--- config.mk ---
export PLATFORM = ihp-sg13g2
export DESIGN_NAME = mem_sched
export DESIGN_NICKNAME = d
export VERILOG_FILES = /design/src/rtl/mem_sched.sv
export SDC_FILE = /design/constraint.sdc
export NUM_CORES = 1
export LEC_CHECK = 0
export BUFFER_PORTS_ARGS = -buffer_cell sg13g2_buf_4
export CAP_MARGIN = 20
export CORE_MARGIN = 20
export CORE_UTILIZATION = 59
export DETAILED_ROUTE_END_ITERATION = 8
export PLACE_DENSITY = 0.88
export SYNTH_ARGS = -nofsm -noshare
export SYNTH_HDL_FRONTEND = slang
export SYNTH_SLANG_ARGS = --single-unit
--- constraint.sdc ---
create_clock -name clk_in -period 3.4 [get_ports clk_in]
set_input_delay 0.17 -clock clk_in [delete_from_list [all_inputs] [get_ports clk_in]]
set_output_delay 0.17 -clock clk_in [all_outputs]
set_load 0.01 [all_outputs]
--- src/rtl/mem_sched.sv ---
// Round-robin byte-serial scheduler sharing one 8-bit memory port among fetch, load and store.
// Optional build macro IO_BUF_STALL_EN: stalls stores to the UART window while its buffer is full.
module mem_sched #(
  parameter int ADDR_W = 32
) (
  input  logic              clk_in,
  input  logic              rst_in,
  input  logic              rdy_in,
  input  logic              clear_in,
  input  logic              if_req_in,
  input  logic [ADDR_W-1:0] if_addr_in,
  output logic              if_done_out,
  output logic [31:0]       if_data_out,
  input  logic              lr_req_in,
  input  logic [ADDR_W-1:0] lr_addr_in,
  input  logic [1:0]        lr_len_in,
  output logic              lr_done_out,
  output logic [31:0]       lr_data_out,
  input  logic              lw_req_in,
  input  logic [ADDR_W-1:0] lw_addr_in,
  input  logic [1:0]        lw_len_in,
  input  logic [31:0]       lw_data_in,
  output logic              lw_done_out,
  input  logic              io_buffer_full_in,
  input  logic [7:0]        mem_din,
  output logic [ADDR_W-1:0] mem_a_out,
  output logic [7:0]        mem_dout,
  output logic              mem_wr_out
);

  typedef enum logic [1:0] {S_IDLE, S_READ, S_WRITE, S_DONE} state_t;
  typedef enum logic [1:0] {G_IF = 2'd0, G_LR = 2'd1, G_LW = 2'd2} gnt_t;

  state_t            state, state_d;
  gnt_t              gnt, gnt_d;
  logic [1:0]        last, last_d;
  logic [2:0]        cnt, cnt_d;
  logic [ADDR_W-1:0] mem_a_d;
  logic [7:0]        mem_dout_d;
  logic              mem_wr_d;
  logic              if_done_d, lr_done_d, lw_done_d;
  logic [31:0]       if_data_d, lr_data_d;
  logic [31:0]       rd_buf, rd_buf_d;

  logic [2:0]        cur_len;
  logic [ADDR_W-1:0] cur_addr;
  logic [2:0]        elig;
  logic [2:0]        pick;
  logic              stall;
  logic              abort;

  // Returns {found, index}; search order is last+1, last+2, last.
  function automatic logic [2:0] rr_pick(input logic [1:0] last_g, input logic [2:0] req);
    logic [1:0] o0, o1, o2;
    case (last_g)
      2'd0:    begin o0 = 2'd1; o1 = 2'd2; o2 = 2'd0; end
      2'd1:    begin o0 = 2'd2; o1 = 2'd0; o2 = 2'd1; end
      default: begin o0 = 2'd0; o1 = 2'd1; o2 = 2'd2; end
    endcase
    if (req[o0])      return {1'b1, o0};
    else if (req[o1]) return {1'b1, o1};
    else if (req[o2]) return {1'b1, o2};
    return 3'b000;
  endfunction

  function automatic logic [31:0] merge_byte(input logic [31:0] word, input logic [1:0] lane,
                                             input logic [7:0] b);
    logic [31:0] w;
    w = word;
    w[{lane, 3'b000} +: 8] = b;
    return w;
  endfunction

`ifdef IO_BUF_STALL_EN
  assign stall = (lw_addr_in[17:16] == 2'b11) && io_buffer_full_in;
`else
  logic unused_io_full;
  assign unused_io_full = io_buffer_full_in;
  assign stall = 1'b0;
`endif

  always_comb begin
    cur_len  = {1'b0, lw_len_in};
    cur_addr = lw_addr_in;
    case (gnt)
      G_IF:    begin cur_len = 3'd3;             cur_addr = if_addr_in; end
      G_LR:    begin cur_len = {1'b0, lr_len_in}; cur_addr = lr_addr_in; end
      default: begin cur_len = {1'b0, lw_len_in}; cur_addr = lw_addr_in; end
    endcase
  end

  // The requester finishing in DONE still holds req that edge, so it sits out one arbitration.
  always_comb begin
    elig = {lw_req_in, lr_req_in, if_req_in};
    if (clear_in) elig[1:0] = 2'b00;
    if (state == S_DONE) begin
      case (gnt)
        G_IF:    elig[0] = 1'b0;
        G_LR:    elig[1] = 1'b0;
        default: elig[2] = 1'b0;
      endcase
    end
    pick  = rr_pick(last, elig);
    abort = clear_in && (gnt != G_LW);
  end

  always_comb begin
    state_d    = state;
    gnt_d      = gnt;
    last_d     = last;
    cnt_d      = cnt;
    mem_a_d    = '0;
    mem_dout_d = '0;
    mem_wr_d   = 1'b0;
    if_done_d  = 1'b0;
    lr_done_d  = 1'b0;
    lw_done_d  = 1'b0;
    if_data_d  = if_data_out;
    lr_data_d  = lr_data_out;
    rd_buf_d   = rd_buf;
    case (state)
      S_IDLE, S_DONE: begin
        state_d = S_IDLE;
        cnt_d   = 3'd0;
        if (!(state == S_DONE && abort) && pick[2]) begin
          gnt_d  = gnt_t'(pick[1:0]);
          last_d = pick[1:0];
          if (pick[1:0] == G_LW) begin
            state_d = S_WRITE;
            if (!stall) begin
              mem_a_d    = lw_addr_in;
              mem_dout_d = lw_data_in[7:0];
              mem_wr_d   = 1'b1;
              cnt_d      = 3'd1;
            end
          end else begin
            state_d  = S_READ;
            mem_a_d  = (pick[1:0] == G_IF) ? if_addr_in : lr_addr_in;
            cnt_d    = 3'd1;
            rd_buf_d = '0;
          end
        end
      end
      S_WRITE: begin
        if (cnt <= cur_len) begin
          if (!stall) begin
            mem_a_d    = cur_addr + ADDR_W'(cnt);
            mem_dout_d = lw_data_in[{cnt[1:0], 3'b000} +: 8];
            mem_wr_d   = 1'b1;
            cnt_d      = cnt + 3'd1;
          end
        end else begin
          state_d   = S_DONE;
          lw_done_d = 1'b1;
        end
      end
      S_READ: begin
        if (abort) begin
          state_d = S_IDLE;
          cnt_d   = 3'd0;
        end else begin
          // cnt is the edge index: issue byte cnt, capture byte cnt-2.
          if (cnt <= cur_len) mem_a_d = cur_addr + ADDR_W'(cnt);
          if (cnt >= 3'd2) rd_buf_d = merge_byte(rd_buf, cnt[1:0] - 2'd2, mem_din);
          if (cnt == cur_len + 3'd2) begin
            state_d = S_DONE;
            if (gnt == G_IF) begin
              if_done_d = 1'b1;
              if_data_d = rd_buf_d;
            end else begin
              lr_done_d = 1'b1;
              lr_data_d = rd_buf_d;
            end
          end
          cnt_d = cnt + 3'd1;
        end
      end
      default: state_d = S_IDLE;
    endcase
  end

  always_ff @(posedge clk_in or posedge rst_in) begin
    if (rst_in) begin
      state       <= S_IDLE;
      gnt         <= G_IF;
      last        <= 2'd2;
      cnt         <= 3'd0;
      mem_a_out   <= '0;
      mem_dout    <= '0;
      mem_wr_out  <= 1'b0;
      if_done_out <= 1'b0;
      lr_done_out <= 1'b0;
      lw_done_out <= 1'b0;
      if_data_out <= '0;
      lr_data_out <= '0;
    end else if (rdy_in) begin
      state       <= state_d;
      gnt         <= gnt_d;
      last        <= last_d;
      cnt         <= cnt_d;
      mem_a_out   <= mem_a_d;
      mem_dout    <= mem_dout_d;
      mem_wr_out  <= mem_wr_d;
      if_done_out <= if_done_d;
      lr_done_out <= lr_done_d;
      lw_done_out <= lw_done_d;
      if_data_out <= if_data_d;
      lr_data_out <= lr_data_d;
    end
  end

  always_ff @(posedge clk_in) begin
    if (rdy_in) rd_buf <= rd_buf_d;
  end

endmodule

==> results of run 1 <==
sequential cells by signal, summed over array words and instances (netlist names), 2 cells and up:
name,flops
if_data_out,32
lr_data_out,32
mem_a_out,32
rd_buf,32
mem_dout,8
cnt,3
gnt,2
state,2
through the flow:
stage	power, mW	std cells	setup WS [ns]	hold slack (ns)
3_3_place_gp	5.39	1188	1.13	0.271
2_1_floorplan	4.69	920	1.03	0.262
5_1_grt	7.92	1255	0.780	-0.00340
3_5_place_dp	5.46	1188	1.06	0.277
6_report	7.66	1255	0.958	0.00404
4_1_cts	7.54	1253	1.01	0.00152
critical path, cell delays in order, from the launching register on:
cell	delay, ns
dfrbpq_1	0.24
buf_1	0.18
nand2b_1	0.16
o21ai_1	0.15
a21o_1	0.15
a21oi_1	0.37
buf_1	0.25
buf_1	0.26
mux2_1	0.21
mux2_1	0.12
a22oi_1	0.11
a21oi_1	0.11
cell families after synthesis:
group | after synthesis | share of synthesized area
multiplexers | 199 | 0.235
XOR/XNOR | 35 | 0.0316
flip-flops | 148 | 0.451
AO/OA/AOI/OAI | 203 | 0.122
AND/OR/NAND/NOR | 202 | 0.108
buffers and inverters | 101 | 0.0522
other | 1 | 0.000452
synthesized netlist by cell type:
cell type	number	area, µm²
mux2_1	189	3430
buf_1	47	341
a21o_1	7	88.9
nand2_1	69	501
xnor2_1	22	319
nor4_1	4	43.5
nand4_1	11	120
and2_1	16	145
a21oi_1	57	517
inv_1	32	174
nor2_1	33	240
or2_1	2	18.1
buf_2	15	136
nor2_2	1	10.9
o21ai_1	94	853
xor2_1	13	189
and3_1	4	50.8
nand2b_1	24	218
nor4_2	2	43.5
a22oi_1	41	445
buf_16	2	90.7
a21oi_2	2	29.0
nor3_2	1	16.3
buf_4	1	14.5
and2_2	2	21.8
nand3_1	14	127
nor3_1	11	99.8
and4_1	1	14.5
buf_8	3	70.8
inv_4	1	10.9
dfrbpq_1	148	7250
mux4_1	8	305
nor2b_1	7	63.5
tiehi	1	7.26
mux2_2	2	39.9
a221oi_1	2	29.0
power groups by stage:
stage	clock network, mW	logic [mW]	registers [mW]
2_1_floorplan	0	1.60	3.08
3_3_place_gp	0	2.32	3.07
3_5_place_dp	0	2.38	3.08
4_1_cts	2.04	2.43	3.08
5_1_grt	2.16	2.65	3.11
6_report	2.09	2.49	3.08
metal layers:
layer / vias to the layer above / GRT usage / routed length (µm)
Metal5: - / 0 / 54
Metal4: 9 / 0.0114 / 3750
Metal3: 495 / 0.206 / 19300
Metal2: 4197 / 0.379 / 23600
Metal1: 3972 / - / -
worst min-delay path by stage:
stage          startpoint          to  slack, ns
6_report       mem_din[2]   rd_buf[2]      0.004
5_1_grt        mem_din[4]   rd_buf[4]     -0.003
4_1_cts        mem_din[3]   rd_buf[3]      0.002
3_5_place_dp   rd_buf[22]  rd_buf[22]       0.28
3_3_place_gp   rd_buf[23]  rd_buf[23]       0.27
2_1_floorplan  rd_buf[16]  rd_buf[16]       0.26
area by class of cell:
class                   instances  area, µm²  area share
inverters                      33        185     0.00857
tie cells                      32        232      0.0108
clock inverters                12       65.3     0.00302
repair buffers                342       4380       0.203
clock buffers                  49       1500      0.0697
flip-flops and latches        148       7250       0.336
multi-input cells             639       7980       0.369
==> run metrics, run 1 <==
netlist area before placement around 0.016 mm²; startpoint type of the worst setup path flip-flop; first-pass iteration count of the detailed router 4; final hold violation count 0; unrepaired setup endpoints after global routing no; distinct cell type count after synthesis 36; largest net degree at the start of global routing 17; Max Fclk about 410 MHz; Final GP Congestion ~0.62; clock network latency to the later pin of the worst-skew pair about 0.38 ns; signal arrival time at the worst endpoint between 2 and 3 ns; average wire per cell in the routed design approximately 37 µm; number of max-fanout violations in the final report 1; Sequential Power Share 0.403; CTS HTree Levels 5; number of synthesized register bits roughly 150; transition time at the pin with the least slew margin 0.565 ns; wire length of the first global-routing pass between 60 and 70 mm; max-slew violations 0; Avg Inst Size Synth roughly 18 µm²; number of endpoints failing setup at the final stage 0; area of the die about 0.042 mm²; Horiz. Die Dim 205 µm; sum of negative setup slack 0 ns; total setup buffers inserted after CTS 0; Hold Crit Class in -> reg; Starting Density 0.615; via count of the first global-routing pass 8505; final layout net count between 1000 and 1500; status complete, but fails checks; maximum clock skew at final layout 0.0165 ns; required time at the worst-slack endpoint between 3 and 4 ns; most used cells in the layout excluding fill and tap cells 254 x buf_4, 189 x mux2_1, 148 x dfrbpq_1, 94 x o21ai_1, 82 x buf_1; aggregate global routing overflow 0; slack of the worst reg-to-reg path ~0.96 ns; count of vias placed by the detailed router roughly 8700; total length of routed wires 46.7 mm; CP endpoint kind flip-flop; post-synthesis cell count slightly below 900; hold depth 3; switching share of power 0.283; CTS sink cnt approximately 150; minimum clock period approximately 2.4 ns; crit-path max FO 8; Initial DRC Count between 600 and 700; sequential fraction of the synthesis area 0.451; source of the worst register-to-register timing path gnt[1]; CTS Buf Count 49; normalized max-slew margin 0.775; mean number of vias per cell a little under 7; buffer cell driving the clock tree root buf_8; clock tree from TritonCTS built; critical setup path kind reg -> reg; number of inserted diodes 0; area of the core region 0.0261 mm²; critical path capture point mem_a_out[3]; aggregate global-route resource usage 0.144; number of fill cells in the layout 871; violated checks fanout limit; number of cells upsized or downsized after cts 0; area growth from synthesis to final layout 34.3%; leakage power 505 nW; reg2reg end mem_a_out[3]; initial antenna violation count 0; number of buffers added to fix hold violations after cts 4; depth of the most critical reg-to-reg path 11; synth warn 1; period utilization 0.718; count of standard-cell rows between 40 and 50; crit path from gnt[1]; max-capacitance violation count 0; Clk pwr share 0.272; remaining design rule violation count 0; number of I/O port buffers approximately 250; Bufs on Longest Clock Path 3; summed area of non-filler cells in the final layout 0.0216 mm²; worst vdd ir 0.00471 V; clock-pin slew reported for the worst setup and hold paths after clock tree synthesis 0.03 ns; count of pins on the block boundary ~260; internal power ~5.5 mW; most common cell after layout, fill and taps aside buf_4; number of nets with antenna violations after routing 0; reported net switching power roughly 2.2 mW; Detail Placement HPWL 31.6 mm; ratio of cells with drive above 1 in the final layout 0.250; tap cell count 0; power density over the cells approximately 350 mW/mm²; Die Span Y between 200 and 250 µm; Comb power frac 0.325; cell area after placement 0.0199 mm²; fin util 0.826
(Power assumes the default switching activity.)
==> inputs of run 2 (changes only) <==
--- a/config.mk
+++ b/config.mk
@@ -8,9 +8,9 @@
 export BUFFER_PORTS_ARGS = -buffer_cell sg13g2_buf_4
 export CAP_MARGIN = 20
 export CORE_MARGIN = 20
-export CORE_UTILIZATION = 59
+export CORE_UTILIZATION = 49
 export DETAILED_ROUTE_END_ITERATION = 8
-export PLACE_DENSITY = 0.88
+export PLACE_DENSITY = 0.78
 export SYNTH_ARGS = -nofsm -noshare
 export SYNTH_HDL_FRONTEND = slang
 export SYNTH_SLANG_ARGS = --single-unit
==> constraint.sdc (replaced) <==
create_clock -name clk_in -period 2 [get_ports clk_in]
set_input_delay 0.1 -clock clk_in [delete_from_list [all_inputs] [get_ports clk_in]]
set_output_delay 0.1 -clock clk_in [all_outputs]
set_load 0.01 [all_outputs]
==> run metrics, run 2 (synthesis results as in run 1) <==
status complete, but fails checks; violated checks fanout limit; Detail Placement HPWL 32.4 mm (+2.6%); leakage power 821 nW (+62%); aggregate global routing overflow 0 (unchanged); number of inserted diodes 0 (unchanged); total length of routed wires 41.2 mm (-12%); via count of the first global-routing pass 8380 (-1.5%); final layout net count 1445 (+3.7%); most used cells in the layout excluding fill and tap cells 257 x buf_4, 189 x mux2_1, 147 x dfrbpq_1, 107 x buf_1, 94 x o21ai_1; signal arrival time at the worst endpoint 2.10 ns (-0.57 ns); switching share of power 0.271 (-0.0127); Bufs on Longest Clock Path 3 (unchanged); sum of negative setup slack 0 ns (unchanged); area of the die 0.0489 mm² (+16%); first-pass iteration count of the detailed router 4 (unchanged); Horiz. Die Dim 221 µm (+7.8%); Die Span Y 221 µm (+7.8%); max-slew violations 0 (unchanged); count of vias placed by the detailed router 8001 (-7.7%); Max Fclk 533 MHz (+30%); Initial DRC Count 400 (-39%); maximum clock skew at final layout 0.0142 ns (-0.00233 ns); clock network latency to the later pin of the worst-skew pair 0.38 ns (about the same); normalized max-slew margin 0.803 (+0.0280); wire length of the first global-routing pass 61.7 mm (-9.0%); buffer cell driving the clock tree root buf_8; worst-case setup slack after placement -0.0336 ns (-1.09 ns); Comb power frac 0.331 (+0.006); reported net switching power 3.51 mW (+62%); count of pins on the block boundary 256 (unchanged); critical setup path kind reg -> reg; total power draw 13.0 mW (+70%); number of nets with antenna violations after routing 0 (unchanged); remaining design rule violation count 0 (unchanged); crit-path max FO 8 (unchanged); internal power 9.47 mW (+73%); worst vdd ir 0.0127 V (+170%); tap cell count 0 (unchanged); initial antenna violation count 0 (unchanged); final hold violation count 0 (unchanged); mean number of vias per cell 6.12 (-11%); aggregate global-route resource usage 0.112 (-0.0323); Final GP Congestion 0.611 (-1.4%); ratio of cells with drive above 1 in the final layout 0.257 (+0.00688); Hold Crit Class in -> reg; CTS Buf Count 49 (unchanged); number of max-fanout violations in the final report 1 (unchanged); Sequential Power Share 0.402 (about the same); cell area after placement 0.0203 mm² (+1.9%); number of endpoints failing setup at the final stage 0 (unchanged); max-capacitance violation count 0 (unchanged); transition time at the pin with the least slew margin 0.494 ns (-0.0702 ns); area growth from synthesis to final layout 38.0%; power density over the cells 585 mW/mm² (+65%); startpoint type of the worst setup path flip-flop; number of I/O port buffers 254 (unchanged); area of the core region 0.0321 mm² (+23%); count of standard-cell rows 47 (+12%); Starting Density 0.501 (-0.114); largest net degree at the start of global routing 17 (unchanged); smallest setup slack after layout 0.125 ns (-0.832 ns); period utilization 0.937 (+0.219); clock tree from TritonCTS built; summed area of non-filler cells in the final layout 0.0222 mm² (+2.7%); minimum clock period 1.87 ns (-0.568 ns); clock-pin slew reported for the worst setup and hold paths after clock tree synthesis 0.03 ns (about the same); fin util 0.692 (-0.134); required time at the worst-slack endpoint 2.22 ns (-1.41 ns); average wire per cell in the routed design 31.6 µm (-15%); CP endpoint kind flip-flop; CTS sink cnt 148 (unchanged); CTS HTree Levels 5 (unchanged); Clk pwr share 0.267 (-0.005); most common cell after layout, fill and taps aside buf_4
==> run 2: changes by cell type in the layout (fill, tap and decap cells not counted), sizes merged <==
cell and delta:
buf +42, dlygate4sd3 +10
==> run 2: final cells by class <==
cell class	count	area, µm²
clock buffers	49	1500
clock inverters	12	65.3
fillers	1443	9880
inverters	33	187
multi-input cells	639	7990
flip-flops and latches	148	7250
tie cells	32	232
repair buffers	394	4950
==> run 2: path summary, 6_finish.rpt <==
check	startpoint	to	slack [ns]	cells after the start
worst max-delay path	gnt[1]	rd_buf[27]	0.13	9
worst min-delay path	lw_addr_in[9]	mem_a_out[9]	0.03	5
worst max register to register	gnt[1]	rd_buf[27]	0.13	9
worst min register to register	rd_buf[9]	rd_buf[9]	0.28	2
max in group asynchronous	rst_in	last[1]	1.39	4
min in group asynchronous	rst_in	if_data_out[29]	0.05	2
==> run 2: worst max-delay path: stages, from the launching register on <==
cell	delay [ns]
dfrbpq_1	0.22
buf_2	0.15
nand2b_1	0.12
a21o_1	0.15
a21oi_1	0.12
nand2_1	0.17
o21ai_1	0.16
a21o_1	0.20
nand2b_1	0.26
o21ai_1	0.17
==> run 2: power groups by stage <==
| stage | Clock [mW] | Combinational [mW] | Sequential (mW) |
|---|---|---|---|
| after detailed placement | 0 | 4.23 | 5.24 |
| final | 3.47 | 4.29 | 5.22 |
| after floorplan | 0 | 2.73 | 5.23 |
| after global placement | 0 | 4.14 | 5.24 |
| after global routing | 3.64 | 4.65 | 5.27 |
| after CTS | 3.47 | 4.26 | 5.22 |
==> run 2: layer usage <==
layer   up-vias  GRT usage  part of all wire  routed length, µm
Metal3      180      0.169              0.43              17800
Metal1     4082          -                 -                  -
Metal2     3737      0.290              0.54              22200
Metal5        -          0           0.00015                  6
Metal4        2    0.00164             0.028               1170
==> run 2: through the flow <==
stage,cells,hold WS (ns)
detailed placement,1228,0.276
finish,1307,0.0254
CTS,1305,0.0238
global placement,1228,0.273
global route,1307,0.0202
floorplan,920,0.196
==> run 2: what timing repair did <==
| action | 4_1_cts | 5_1_grt |
|---|---|---|
| setup buffers | 0 | 2 |
| endpoints found under the hold margin | 32 | 0 |
| hold buffers | 16 | 0 |
| endpoints found under the setup margin | 4 | 30 |
| gates resized for setup | 1 | 7 |
==> inputs of run 3 (changes only) <==
--- a/config.mk
+++ b/config.mk
@@ -8,9 +8,9 @@
 export BUFFER_PORTS_ARGS = -buffer_cell sg13g2_buf_4
 export CAP_MARGIN = 20
 export CORE_MARGIN = 20
-export CORE_UTILIZATION = 49
+export CORE_UTILIZATION = 38
 export DETAILED_ROUTE_END_ITERATION = 8
-export PLACE_DENSITY = 0.78
+export MAX_ROUTING_LAYER = Metal4
 export SYNTH_ARGS = -nofsm -noshare
 export SYNTH_HDL_FRONTEND = slang
 export SYNTH_SLANG_ARGS = --single-unit
==> constraint.sdc (replaced) <==
create_clock -name clk_in -period 2 [get_ports clk_in]
set_input_delay 0.2 -clock clk_in [delete_from_list [all_inputs] [get_ports clk_in]]
set_output_delay 0.2 -clock clk_in [all_outputs]
set_load 0.01 [all_outputs]
==> run metrics, run 3 (synthesis results as in run 1) <==
status complete, but fails checks; violated checks fanout limit; startpoint type of the worst setup path flip-flop; Detail Placement HPWL 33.6 mm (+3.7%); power density over the cells 586 mW/mm² (+0.19%); mean number of vias per cell 5.96 (-2.6%); summed area of non-filler cells in the final layout 0.0222 mm² (about the same); total length of routed wires 41.3 mm (+0.20%); worst hold path startpoint lw_data_in[5]; Hold Crit Class in -> reg; sink of the worst hold path mem_dout[5]; wire length of the first global-routing pass 61.7 mm (about the same); max-slew violations 0 (unchanged); transition time at the pin with the least slew margin 0.359 ns (-0.135 ns); number of max-fanout violations in the final report 1 (unchanged); first-pass iteration count of the detailed router 5 (+1); peak per-stage delay on the critical path 0.25 ns (about the same); minimum clock period 1.87 ns (-0.00684 ns); area of the core region 0.0412 mm² (+28%); Starting Density 0.391 (-0.111); hold depth 3 (-2); aggregate global-route resource usage 0.124 (+0.0123); reg2reg end mem_a_out[22]; via count of the first global-routing pass 8433 (+0.63%); signal arrival time at the worst endpoint 2.10 ns (about the same); clock-pin slew reported for the worst setup and hold paths after clock tree synthesis 0.03 ns (about the same); count of standard-cell rows 53 (+13%); number of endpoints failing setup at the final stage 0 (unchanged); CTS sink cnt 148 (unchanged); most used cells in the layout excluding fill and tap cells 265 x buf_4, 189 x mux2_1, 146 x dfrbpq_1, 94 x o21ai_1, 92 x buf_1; leakage power 1370 nW (+67%); unrepaired setup endpoints after global routing yes; number of I/O port buffers 254 (unchanged); CP endpoint kind flip-flop; Horiz. Die Dim 246 µm (+11%); total power draw 13.0 mW (+0.28%); register area 0.00725 mm² (about the same); slack of the worst reg-to-reg path 0.13 ns (about the same); cell chain of the critical path buf_8, buf_8, mux2_1, mux2_1, and2_2, nand3_1, nor4_2, buf_4, nand4_1, xor2_1, o21ai_1; most common cell after layout, fill and taps aside buf_4; aggregate global routing overflow 0 (unchanged); area growth from synthesis to final layout 38.1% (about the same); CTS HTree Levels 5 (unchanged); tap cell count 0 (unchanged); count of vias placed by the detailed router 7769 (-2.9%); Initial DRC Count 344 (-14%); footprint of the multi-input gates 0.00800 mm² (+0.16%); Final GP Congestion 0.769 (+26%); largest net degree at the start of global routing 17 (unchanged); sum of negative setup slack 0 ns (unchanged); max-capacitance violation count 0 (unchanged); Bufs on Longest Clock Path 3 (unchanged); ratio of cells with drive above 1 in the final layout 0.272 (+0.0154); cell type of the slowest stage on the worst timing path nor4_2; source of the worst register-to-register timing path gnt[0]; crit-path max FO 8 (unchanged); CTS Buf Count 49 (unchanged); worst vdd ir 0.0120 V (-5.2%); number of nets with antenna violations after routing 0 (unchanged); average wire per cell in the routed design 31.7 µm (+0.51%); period utilization 0.934 (-0.00342); smallest setup slack after layout 0.132 ns (+0.00685 ns); buffer cell driving the clock tree root buf_8; worst-case setup slack after placement -0.0600 ns (-0.0264 ns); maximum clock skew at final layout 0.0221 ns (+0.00799 ns); required time at the worst-slack endpoint 2.23 ns (about the same); clock tree from TritonCTS built; remaining design rule violation count 0 (unchanged); number of inserted diodes 0 (unchanged); area of the die 0.0604 mm² (+23%); Die Span Y 246 µm (+11%); depth of the most critical reg-to-reg path 11 (+2); Max Fclk 535 MHz (+0.37%); critical setup path kind reg -> reg; cell area after placement 0.0204 mm² (+0.45%); number of fill cells in the layout 2255 (+56%); final layout net count 1441 (-0.28%); initial antenna violation count 0 (unchanged); clock network latency to the later pin of the worst-skew pair 0.38 ns (about the same); final hold violation count 0 (unchanged); count of pins on the block boundary 256 (unchanged); normalized max-slew margin 0.857 (+0.0539)
[run 3: timing repair]
action	CTS	global route
setup buffers	0	3
endpoints found under the setup margin	4	50
gates cloned	0	0
pin swaps	0	5
hold buffers	1	9
resized for setup	1	12
endpoints found under the hold margin	1	9
[run 3: worst max-delay path by stage]
| stage | from | to | slack [ns] |
|---|---|---|---|
| finish | gnt[0] | mem_a_out[22] | 0.13 |
| global route | state[1] | rd_buf[29] | -0.02 |
| CTS | gnt[1] | mem_a_out[22] | 0.004 |
| detailed placement | gnt[1] | mem_a_out[22] | -0.06 |
| global placement | gnt[1] | mem_a_out[28] | 0.04 |
| floorplan | gnt[0] | mem_a_out[22] | 0.34 |
[run 3: report_power, final]
group / switching [mW] / internal, mW / total [mW]
clock: 1.06 / 2.39 / 3.45
sequential: 0.286 / 4.94 / 5.23
combinational: 2.14 / 2.20 / 4.34
total: 3.49 / 9.53 / 13.0
[run 3: metrics by stage]
step | utilization | hold WS (ns) | std cells
after detailed placement | 0.496 | 0.275 | 1229
after global routing | 0.539 | 0.00342 | 1303
final | 0.539 | 0.0536 | 1303
after floorplan | - | 0.262 | 920
after global placement | 0.496 | 0.272 | 1229
after CTS | 0.534 | 0.00186 | 1291
[run 3: layer usage]
metal	track usage	vias up	wire length [µm]
Metal2	0.212	3579	20700
Metal5	-	-	0
Metal4	0.000288	0	1040
Metal1	-	4065	-
Metal3	0.152	125	19600
[run 3: layout make-up]
class | count | share of cell area
clock buffer | 49 | 0.0677
clock inverter | 12 | 0.00294
inverter | 33 | 0.00842
multi-input combinational | 639 | 0.360
sequential | 148 | 0.327
tie | 32 | 0.0105
timing repair buffer | 390 | 0.223
[run 3: critical path: cells and delay by family (launching register included)]
kind                   cells  cell delay, ns
flip-flops                 1            0.20
AO/OA/AOI/OAI              1            0.09
buffers and inverters      3            0.38
multiplexers               2            0.25
AND/OR/NAND/NOR            4            0.67
XOR/XNOR                   1            0.13
